File: config.mk
export PLATFORM = ihp-sg13g2
export DESIGN_NAME = lsu_mem_initiator
export DESIGN_NICKNAME = d
export VERILOG_FILES = /design/src/rtl/lsu_mem_initiator_pkg.sv /design/src/rtl/lsu_align_check.sv /design/src/rtl/lsu_mem_initiator.sv
export SDC_FILE = /design/constraint.sdc
export NUM_CORES = 1
export LEC_CHECK = 0
export BUFFER_PORTS_ARGS = -buffer_cell sg13g2_buf_4
export CAP_MARGIN = 20
export CELL_PAD_IN_SITES_DETAIL_PLACEMENT = 1
export CELL_PAD_IN_SITES_GLOBAL_PLACEMENT = 2
export CORE_ASPECT_RATIO = 0.6
export CORE_MARGIN = 30
export CORE_UTILIZATION = 34
export DETAILED_ROUTE_END_ITERATION = 8
export PLACE_DENSITY_LB_ADDON = 0.1
export SYNTH_ARGS = -nofsm -noshare
export SYNTH_HDL_FRONTEND = slang
export SYNTH_HIERARCHICAL = 1
export SYNTH_SLANG_ARGS = --single-unit
File: constraint.sdc
create_clock -name clk -period 1.2 [get_ports clk]
set_input_delay 0 -clock clk [delete_from_list [all_inputs] [get_ports clk]]
set_output_delay 0 -clock clk [all_outputs]
set_load 0.1 [all_outputs]
File: src/rtl/lsu_mem_initiator_pkg.sv
// Shared encodings, sizes and FSM states for the LSU memory initiator.
// Consumed by lsu_align_check and lsu_mem_initiator.
package lsu_mem_initiator_pkg;

  localparam logic [2:0] FUNCT3_LB  = 3'd0;
  localparam logic [2:0] FUNCT3_LH  = 3'd1;
  localparam logic [2:0] FUNCT3_LBU = 3'd4;
  localparam logic [2:0] FUNCT3_LHU = 3'd5;
  localparam logic [2:0] FUNCT3_SB  = 3'd0;

  localparam logic [2:0] SIZE_B = 3'd1;
  localparam logic [2:0] SIZE_H = 3'd2;
  localparam logic [2:0] SIZE_W = 3'd4;

  typedef enum logic [1:0] {
    IDLE,
    ACCESS,
    BYTES,
    RESP
  } lsu_state_t;

endpackage

File: src/rtl/lsu_align_check.sv
// Access size decode and natural-alignment check for one request.
// Byte encodings are never misaligned; unknown encodings act as words.
module lsu_align_check
  import lsu_mem_initiator_pkg::*;
(
  input  logic [2:0] funct3,
  input  logic [1:0] addr_lo,
  output logic [2:0] size,
  output logic       misaligned
);

  always_comb begin
    size       = SIZE_W;
    misaligned = |addr_lo;
    unique case (1'b1)
      funct3 inside {FUNCT3_LB, FUNCT3_LBU}: begin
        size       = SIZE_B;
        misaligned = 1'b0;
      end
      funct3 inside {FUNCT3_LH, FUNCT3_LHU}: begin
        size       = SIZE_H;
        misaligned = addr_lo[0];
      end
      default: ;
    endcase
  end

endmodule

File: src/rtl/lsu_mem_initiator.sv
// Load/store initiator: aligned single access or split byte accesses.
// LSU_MISALIGNED_TRAP_EN turns misaligned requests into error responses.
module lsu_mem_initiator
  import lsu_mem_initiator_pkg::*;
#(
  parameter int AWIDTH = 32,
  parameter int DWIDTH = 32
) (
  input  logic              clk,
  input  logic              rst,
  input  logic              req_valid_i,
  output logic              req_ready_o,
  input  logic              req_we_i,
  input  logic [2:0]        req_funct3_i,
  input  logic [AWIDTH-1:0] req_addr_i,
  input  logic [DWIDTH-1:0] req_wdata_i,
  output logic              resp_valid_o,
  output logic [DWIDTH-1:0] resp_rdata_o,
  output logic              resp_err_o,
  output logic [AWIDTH-1:0] mem_addr_o,
  output logic [DWIDTH-1:0] mem_data_o,
  output logic              mem_read_en_o,
  output logic              mem_write_en_o,
  output logic [2:0]        mem_funct3_o,
  input  logic [DWIDTH-1:0] mem_data_i
);

`ifdef LSU_MISALIGNED_TRAP_EN
  localparam bit TRAP_EN = 1'b1;
`else
  localparam bit TRAP_EN = 1'b0;
`endif

  lsu_state_t state, state_nxt;

  logic              we_q;
  logic [2:0]        f3_q;
  logic [AWIDTH-1:0] addr_q;
  logic [DWIDTH-1:0] wdata_q;
  logic [DWIDTH-1:0] buf_q;
  logic [1:0]        cnt_q;
  logic [1:0]        last_q;
  logic              split_q;
  logic              err_q;

  logic [2:0] size;
  logic [1:0] last;
  logic       misaligned;
  logic       accept;
  logic [4:0] bsel;

  lsu_align_check u_align (
    .funct3     (req_funct3_i),
    .addr_lo    (req_addr_i[1:0]),
    .size       (size),
    .misaligned (misaligned)
  );

  assign last        = 2'(size - 3'd1);
  assign bsel        = {cnt_q, 3'b000};
  assign req_ready_o = (state == IDLE);
  assign accept      = req_valid_i && req_ready_o;

  always_comb begin
    state_nxt = state;
    case (state)
      IDLE: begin
        if (accept) begin
          if (!misaligned)  state_nxt = ACCESS;
          else if (TRAP_EN) state_nxt = RESP;
          else              state_nxt = BYTES;
        end
      end
      ACCESS: state_nxt = RESP;
      BYTES: if (cnt_q == last_q) state_nxt = RESP;
      RESP: state_nxt = IDLE;
    endcase
  end

  always_ff @(posedge clk or negedge rst) begin
    if (!rst) begin
      state   <= IDLE;
      we_q    <= 1'b0;
      f3_q    <= '0;
      addr_q  <= '0;
      wdata_q <= '0;
      buf_q   <= '0;
      cnt_q   <= '0;
      last_q  <= '0;
      split_q <= 1'b0;
      err_q   <= 1'b0;
    end else begin
      state <= state_nxt;
      case (state)
        IDLE: begin
          if (accept) begin
            we_q    <= req_we_i;
            f3_q    <= req_funct3_i;
            addr_q  <= req_addr_i;
            wdata_q <= req_wdata_i;
            buf_q   <= '0;
            cnt_q   <= '0;
            last_q  <= last;
            split_q <= misaligned && !TRAP_EN;
            err_q   <= misaligned && TRAP_EN;
          end
        end
        // memory already size/sign extends aligned loads
        ACCESS: buf_q <= mem_data_i;
        BYTES: begin
          if (!we_q) buf_q[bsel +: 8] <= mem_data_i[7:0];
          cnt_q <= cnt_q + 2'd1;
        end
        default: ;
      endcase
    end
  end

  always_comb begin
    mem_addr_o     = '0;
    mem_data_o     = '0;
    mem_funct3_o   = '0;
    mem_read_en_o  = 1'b0;
    mem_write_en_o = 1'b0;
    case (state)
      ACCESS: begin
        mem_addr_o     = addr_q;
        mem_data_o     = wdata_q;
        mem_funct3_o   = f3_q;
        mem_read_en_o  = !we_q;
        mem_write_en_o = we_q;
      end
      BYTES: begin
        mem_addr_o     = addr_q + AWIDTH'(cnt_q);
        mem_data_o     = DWIDTH'(wdata_q[bsel +: 8]);
        mem_funct3_o   = we_q ? FUNCT3_SB : FUNCT3_LBU;
        mem_read_en_o  = !we_q;
        mem_write_en_o = we_q;
      end
      default: ;
    endcase
  end

  assign resp_valid_o = (state == RESP);
  assign resp_err_o   = resp_valid_o && err_q;

  always_comb begin
    resp_rdata_o = '0;
    if (resp_valid_o && !we_q && !err_q) begin
      if (split_q && f3_q == FUNCT3_LHU)
        resp_rdata_o = {{(DWIDTH-16){1'b0}}, buf_q[15:0]};
      else if (split_q && last_q == 2'd1)
        resp_rdata_o = {{(DWIDTH-16){buf_q[15]}}, buf_q[15:0]};
      else
        resp_rdata_o = buf_q;
    end
  end

endmodule

==> reports/metrics.cfg, run 1 <==
[worst_setup_path]
required_ps = 1200
cp_max_fo = 8
path_class = flop to output pin
slowest_delay_ps = 200
start_kind = flop
worst-path-buf-inv = 4
critPathTopFamily = simple AND/OR/NAND/NOR gates
worstPathArrival_ps = 1640
slowest_stage = dfrbpq_1
crit_chain = nand4_1 -> buf_1 -> nor3_1 -> nand4_1 -> buf_4 -> buf_8 -> o21ai_1 -> a21oi_2 -> buf_8
cp-end-kind = output pin
ff2ff_setup_slack_ps = -180

[logic_synthesis]
syn_nets = 728
syn-cell-area_um2 = 10700
ys_warn_count = 4
syn_avg_cell_area_um2 = 17.1
synth_cells = 625

[status]
status = finished, violations left
failed_checks = max-fanout violations, negative setup slack

[route]
firstDrtPassIters = 4
wirelength_mm = 41.9
postRouteAntennaNets = 0
drt_drc_violations_left = 0
wl_metal3_mm = 17.4
routed_via_density = 5.76
via_count = 6520
wl_per_cell_um = 37.1
dr_wl_metal4_um = 463
drtIter0Drc = 395
wl_metal2_mm = 24.0

[timing]
fmax_ghz = 0.608
hold_viol = 0
max_slew_margin_pct = 89.7
period_share_pct = 137
drv_slew = 0
worst_pin_slew_ps = 259
rsz0062_at_grt = yes
period_needed_ps = 1640
drv_fanout = 1
finalSetupTns_ps = -32350
setup_ws_ps = -444
setup_viol = 206
skew_ps = 4.60

[placed_design]
dp_hpwl_mm = 29.2
portBuffers = 205
place_congestion = 0.571
post-place-ws_ps = -147

[power_and_ir_drop]
p_total_mw = 26.8
p_per_area_nw_per_um2 = 1300
ir_worst_vdd_mv = 28.6
power.leakage_nw = 815

[cells_and_area]
drive_gt1_share_pct = 39.6
layout.nets = 1231
post-route-util_pct = 66.5
nFillCells = 1770
area_delta_synth_final_pct = 93.7
antennaDiodeCount = 0

[clock_network]
clock_latency_ps = 300
cts_buffer_depth = 2
ctsRootBufferMaster = buf_8
cts_tree = built
clock-sinks = 107
numCtsBuffers = 17
clkTransAtPathRegs_ps = 30
h-tree-depth = 4

[grt]
grt_pass1_wl_mm = 57.4
grt_use_total_pct = 8.83
grt_pass1_vias = 7011
grt_overflow = 0
antenna_found_initial = 0
grt_start_max_net_pins = 17

[die]
taps = 0
die_y_um = 197
coreArea_um2 = 31100
rows = 36
die_w_um = 289
io_pins = 207
die-area_um2 = 57000
start_util_pct = 34.3

[hold_path]
hp-class = input pin to flop

[flow_run]
maxCapViolCount = 0

worst register-to-register path, stage delays in order, from the launching register on:
cell and delay, ps:
dfrbpq_2 200, buf_8 80, buf_16 70, buf_16 70, buf_16 70, buf_16 70
o21ai_1 120, nand2b_1 180, nand2b_2 170, buf_8 90, o21ai_1 110
power by group:
group	switching, mW	internal (mW)
Clock	1.08	2.01
Sequential	0.771	7.04
Combinational	8.68	7.23
path summary, 6_finish.rpt:
path	startpoint	depth (start not counted)	endpoint
setup reg to reg	state[0]	10	buf_q[5]
min in group asynchronous	rst	2	buf_q[14]
setup / recovery	addr_q[18]	9	mem_addr_o[25]
max in group asynchronous	rst	3	buf_q[21]
hold / removal	mem_data_i[30]	3	buf_q[30]
hold reg to reg	buf_q[2]	2	buf_q[2]
routing by layer:
layer,global-route usage [%],vias up,part of all wire [%]
Metal1,-,3260,-
Metal4,0.0226,0,1.1
Metal3,14.1,100,42
Metal5,0,-,0
Metal2,22.1,3160,57
state kept, by name (all words and copies together), names as in the netlist:
name	flops
wdata_q	32
we_q	1
last_q	2
split_q	1
addr_q	32
cnt_q	2
state	2
f3_q	3
buf_q	32
through the flow:
stage	hold WS, ps	cell area, µm²	std cells
floorplan	97.0	11100	625
detailed placement	197	15000	933
CTS	22.7	19300	1088
global placement	196	15000	933
global route	34.1	20700	1131
finish	28.2	20700	1131
layout by cell type, fill, tap and decap left out, types with 6 or more instances in the layout:
cell	n
o21ai_1	60
dfrbpq_2	8
and2_2	25
a21oi_2	26
and2_1	21
nand4_1	14
nand3_1	10
buf_16	53
a22oi_1	33
mux2_1	78
nor2_2	29
xnor2_1	11
buf_8	134
nor2_1	13
buf_1	122
buf_4	115
or3_1	6
dlygate4sd3_1	100
nand2_2	18
xor2_1	15
buf_2	23
inv_1	22
dfrbpq_1	99
nand2_1	59
layout make-up:
class / count / area [µm²] / area share, %
flip-flops and latches: 107 / 5260 / 25.4
repair buffers: 530 / 9210 / 44.5
inverters: 17 / 92.5 / 0.447
multi-input cells: 454 / 5340 / 25.8
clock buffers: 17 / 749 / 3.62
clock inverters: 5 / 27.2 / 0.132
tie cells: 1 / 7.26 / 0.0351
what timing repair did:
action / in CTS / in global routing
gates resized for setup: 203 / 120
hold endpoints to repair: 103 / 0
pin swaps: 48 / 57
setup buffers: 35 / 54
hold buffers: 100 / 0
endpoints found under the setup margin: 123 / 192
Power figures use the tool's default switching activity.
==> inputs of run 2 (changes only) <==
- SYNTH_HIERARCHICAL: 1 -> default
==> run 2 against run 1 <==
Effect of this change:
- the flow still finishes with violations (max-fanout violations, negative setup slack)
- critical path depth decreased by 1
- setup slack improved by 76 ps
- sequential power increased by 1%
- clock power increased by 5%
- clock skew increased by 1.2 ps
- die area increased by 0.77%
- synthesized cell count increased by 1.1%
- design area increased by 1.1%
- power increased by 0.40%
- register-to-register slack improved by 90 ps
- routed wire length decreased by 1.1%
- critical path type unchanged
- critical endpoint unchanged
- largest power group unchanged
==> reports/metrics.cfg, run 2 <==
[clock_network]
ctsRootBufferMaster = buf_8
cts_buffer_depth = 2
h-tree-depth = 4
cts_tree = built
numCtsBuffers = 17
clock-sinks = 106
clkTransAtPathRegs_ps = 30
clock_latency_ps = 300

[cells_and_area]
layout.nets = 1231
final_common_cell = buf_8
nFillCells = 1796
stdcell_count = 1141
drive_gt1_share_pct = 40.3
area_delta_synth_final_pct = 93.8
final_cell_mix = 136 x buf_8, 121 x buf_4, 112 x buf_1, 102 x dlygate4sd3_1, 94 x dfrbpq_1
biggestRegsByFlops = addr_q: 32 flops, buf_q: 32 flops, wdata_q: 32 flops
antennaDiodeCount = 0

[die]
start_util_pct = 34.6
die_y_um = 198
rows = 36
taps = 0
die_w_um = 290
die-area_um2 = 57400
coreArea_um2 = 31200
io_pins = 207

[logic_synthesis]
synth_comb_area_leader = simple AND/OR/NAND/NOR gates
synth.area.top_cells = dfrbpq_1 48%, mux2_1 13%, o21ai_1 7.0%, and2_1 4.2%, nand2_1 3.7%
syn_nets = 735
yosys_most_used_dff = dfrbpq_1
syn-cell-area_um2 = 10800
synth_mux_area_share_pct = 13.0
ys_seq_area_share_pct = 48.1
synth_seq_cells = 106
synth_cells = 632
yosysMostFrequentCell = dfrbpq_1
synth_compound_area_share_pct = 13.2
ys_warn_count = 1
synth_top_area_share_pct = 48.1
synthXorXnorAreaFrac_pct = 2.83
synth_area_leader_cell = dfrbpq_1
yosys.area_share.simple_pct = 17.2
synth.distinct_cells = 33
syn_avg_cell_area_um2 = 17.1
synth.top_cells.by_count = 106 x dfrbpq_1, 83 x o21ai_1, 76 x mux2_1

[placed_design]
dp_hpwl_mm = 29.0
post-place-ws_ps = -81.0
portBuffers = 205
dp.cells = 932
place_congestion = 0.560

[timing]
rsz0062_at_grt = yes
fmax_ghz = 0.638
period_share_pct = 131
worst_pin_slew_ps = 247
setup_ws_ps = -368
drv_fanout = 1
period_needed_ps = 1570
setup_viol = 164
max_slew_margin_pct = 90.1
whs_ps = 270
hold_viol = 0
drv_slew = 0
skew_ps = 5.80

[worst_setup_path]
start_kind = flop
reg2reg_from = state[0]
cp_max_fo = 8
path_class = flop to output pin
worstPathArrival_ps = 1570
ff2ff_setup_slack_ps = -90
r2r_end = buf_q[0]
required_ps = 1200
reg2reg_depth = 10
cp-end-kind = output pin

[flow_run]
maxCapViolCount = 0

[status]
status = finished, violations left
failed_checks = max-fanout violations, negative setup slack

[route]
postRouteAntennaNets = 0
wl_per_cell_um = 36.3
via_count = 6616
drtIter0Drc = 369
drt_drc_violations_left = 0
routed_via_density = 5.80
wirelength_mm = 41.4
firstDrtPassIters = 4

[power_and_ir_drop]
p_per_area_nw_per_um2 = 1290
ir_worst_vdd_mv = 11.0
power.leakage_nw = 809

[grt]
grt_pass1_vias = 7141
grt_overflow = 0
grt_use_total_pct = 8.83
antenna_found_initial = 0
grt_start_max_net_pins = 17
grt_pass1_wl_mm = 57.3

[hold_path]
whs_path_depth = 3
hp-start = req_addr_i[28]
min_to = addr_q[28]
hp-class = input pin to flop

==> run 2: stage by stage <==
step           utilization [%]  setup TNS, ps  area [µm²]  total power, mW
2_1_floorplan                -          -4220       11300             15.9
3_3_place_gp              47.7           -285       14900             19.1
3_5_place_dp              47.7          -1770       14900             19.3
4_1_cts                   62.9         -18780       19600             25.4
5_1_grt                   67.0         -39240       20900             28.0
6_report                  67.0         -22800       20900             26.9
==> run 2: repair_timing <==
| item | CTS | global route |
|---|---|---|
| setup buffers | 41 | 46 |
| setup endpoints to repair | 120 | 197 |
| hold buffers | 102 | 0 |
| endpoints found under the hold margin | 107 | 0 |
| pin swaps | 51 | 40 |
| resized for setup | 223 | 100 |
==> run 2: routing by layer <==
layer	vias to the layer above	GRT usage, %	routed length (µm)
Metal1	3303	-	-
Metal2	3194	22.4	23500
Metal3	119	13.8	17100
Metal4	0	0.142	832
Metal5	-	0	0
==> run 2: worst max path at each step <==
| stage | from | endpoint | slack [ps] |
|---|---|---|---|
| floorplan | cnt_q[1] | mem_addr_o[20] | -170 |
| global placement | addr_q[2] | mem_addr_o[21] | -50 |
| detailed placement | addr_q[6] | mem_addr_o[24] | -80 |
| CTS | addr_q[6] | mem_addr_o[24] | -350 |
| global route | addr_q[6] | mem_addr_o[23] | -510 |
| finish | addr_q[6] | mem_addr_o[25] | -370 |
==> run 2: worst max-delay path: stages (launching register included) <==
cell	delay, ps
dfrbpq_1	190
nand4_1	150
nor3_2	130
buf_2	130
nand4_1	160
buf_4	150
or3_1	140
a21oi_2	80
buf_8	130
==> run 2: cell type report <==
| class | count | area [µm²] | share of cell area, % |
|---|---|---|---|
| tie | 1 | 7.26 | 0.0347 |
| timing repair buffer | 527 | 9370 | 44.8 |
| clock inverter | 6 | 32.7 | 0.156 |
| inverter | 22 | 125 | 0.599 |
| sequential | 106 | 5210 | 24.9 |
| multi-input combinational | 453 | 5350 | 25.6 |
| clock buffer | 26 | 815 | 3.90 |
==> run 2: power by group <==
group	internal [mW]	total, mW	switching [mW]
Clock	2.10	3.24	1.14
Combinational	7.23	15.8	8.56
Sequential	7.05	7.90	0.849
Total	16.4	26.9	10.5
==> run 2: kinds of logic after synthesis <==
kind of cell,count (synthesis)
other,1
xor gates and xnor gates,21
muxes,77
and+or+nand+nor,207
DFF,106
AOI/OAI and AO/OA,148
buffers and inverters,72
==> inputs of run 3 (changes only) <==
- SETUP_SLACK_MARGIN: default -> 0.4
==> run 3 against run 2 <==
Effect of this change:
- the run still ends with max-fanout violations, negative setup slack unresolved
- power up 0.36%
- non-clock buffer count up 4
- largest cell class unchanged
- setup slack worse by 43 ps
- register-to-register slack worse by 50 ps
==> reports/metrics.cfg, run 3 (same netlist as run 2, synthesis figures left out) <==
[route]
wl_per_cell_um = 36.0
drt_drc_violations_left = 0
via_count = 6632
wirelength_mm = 41.2
postRouteAntennaNets = 0
firstDrtPassIters = 4
routed_via_density = 5.79
drtIter0Drc = 382

[cells_and_area]
final_cell_mix = 134 x buf_8, 114 x buf_4, 109 x buf_1, 102 x dlygate4sd3_1, 93 x dfrbpq_1
antennaDiodeCount = 0
final_common_cell = buf_8
area_delta_synth_final_pct = 96.1
nFillCells = 1771
biggestRegsByFlops = addr_q: 32 flops, buf_q: 32 flops, wdata_q: 32 flops
multiInputGateArea_um2 = 5430
final_area_um2 = 21200
post-route-util_pct = 67.8
layout.nets = 1235
regArea_um2 = 5220
drive_gt1_share_pct = 43.6
stdcell_count = 1145

[die]
rows = 36
start_util_pct = 34.6
die-area_um2 = 57400
die_y_um = 198
coreArea_um2 = 31200
taps = 0
die_w_um = 290
io_pins = 207

[timing]
period_share_pct = 134
drv_fanout = 1
period_needed_ps = 1610
worst_pin_slew_ps = 277
rsz0062_at_grt = yes
finalSetupTns_ps = -21960
skew_ps = 4.71
fmax_ghz = 0.620
setup_ws_ps = -412
setup_viol = 133
hold_viol = 0
max_slew_margin_pct = 89.0
drv_slew = 0

[worst_setup_path]
worstPathArrival_ps = 1610
start_kind = flop
worst-path-buf-inv = 4
critPathTopFamily = simple AND/OR/NAND/NOR gates
slowest_stage = nor3_2
cp_max_fo = 3
required_ps = 1200
slowest_delay_ps = 200
path_class = flop to output pin
cp-end-kind = output pin
crit_chain = nand4_1 -> nor3_2 -> buf_2 -> buf_2 -> nand4_1 -> buf_1 -> or3_1 -> a21oi_2 -> buf_8

[placed_design]
portBuffers = 205
dp_hpwl_mm = 29.2
place_congestion = 0.564
post-place-ws_ps = -100
place_area_um2 = 14900
dp.cells = 927

[power_and_ir_drop]
pwr-share-clk_pct = 11.9
swShare_pct = 39.1
p_int_mw = 16.5
p_per_area_nw_per_um2 = 1280
ir_worst_vdd_mv = 21.2
power.share.combinational_pct = 59.1
power_switching_mw = 10.6
power.leakage_nw = 801
seq_power_share_pct = 29.0

[clock_network]
h-tree-depth = 4
cts_tree = built
clock-sinks = 106
clock_latency_ps = 300
clkTransAtPathRegs_ps = 30
numCtsBuffers = 17
ctsRootBufferMaster = buf_8
cts_buffer_depth = 2

[grt]
grt_pass1_wl_mm = 57.9
grt_use_total_pct = 8.88
antenna_found_initial = 0
grt_pass1_vias = 7406
grt_overflow = 0
grt_start_max_net_pins = 17

[hold_path]
hp-class = input pin to flop

[status]
status = finished, violations left
failed_checks = max-fanout violations, negative setup slack

[flow_run]
maxCapViolCount = 0

==> run 3: worst paths after layout <==
check                             from              to  slack [ps]  cells past startpoint
min in group asynchronous          rst       addr_q[8]         290                      2
setup reg to reg              state[0]        buf_q[4]        -140                     11
max in group asynchronous          rst     wdata_q[22]         420                      4
hold / removal             req_valid_i      addr_q[26]         150                      4
setup / recovery             addr_q[8]  mem_addr_o[16]        -410                      9
hold reg to reg              buf_q[18]       buf_q[18]         290                      2
==> run 3: worst reg2reg max path, delay by kind of cell, from the launching register on <==
family | cells | stage delay [ps]
simple gates | 4 | 420
flops | 1 | 190
buf+inv | 6 | 520
compound gates | 1 | 90
==> run 3: area by class of cell <==
class                           instances  share of cell area, %
Tie cell                                1                 0.0343
Multi-Input combinational cell        453                   25.7
Inverter                               22                  0.643
Timing Repair Buffer                  531                   45.0
Clock buffer                           26                   3.85
Sequential cell                       106                   24.7
Clock inverter                          6                  0.154
==> run 3: per-layer routing <==
layer   global-route usage (%)  wire length [µm]  vias to the layer above
Metal1                       -                 -                     3315
Metal2                    22.7             23600                     3216
Metal3                    13.7             16900                       99
Metal4                   0.105               690                        2
Metal5                       0                 3                        -
==> run 3: metrics by stage <==
step | total power, mW | hold slack (ps)
after floorplan | 16.4 | 97.0
after global placement | 19.1 | 196
after detailed placement | 19.3 | 196
after CTS | 26.1 | 108
after global routing | 28.1 | 150
final | 27.0 | 155
==> run 3: power groups by stage <==
stage | combinational (mW) | clock [mW] | sequential [mW]
after global routing | 16.7 | 3.40 | 7.97
after floorplan | 8.75 | 0 | 7.60
after CTS | 15.1 | 3.27 | 7.77
after global placement | 11.3 | 0 | 7.72
final | 16.0 | 3.22 | 7.83
after detailed placement | 11.5 | 0 | 7.78
==> run 3: what timing repair did <==
action | 4_1_cts | 5_1_grt
gates resized for setup | 274 | 63
hold buffers | 102 | 0
endpoints found under the hold margin | 107 | 0
setup endpoints to repair | 208 | 209
setup buffers | 65 | 19
pin swaps | 61 | 41
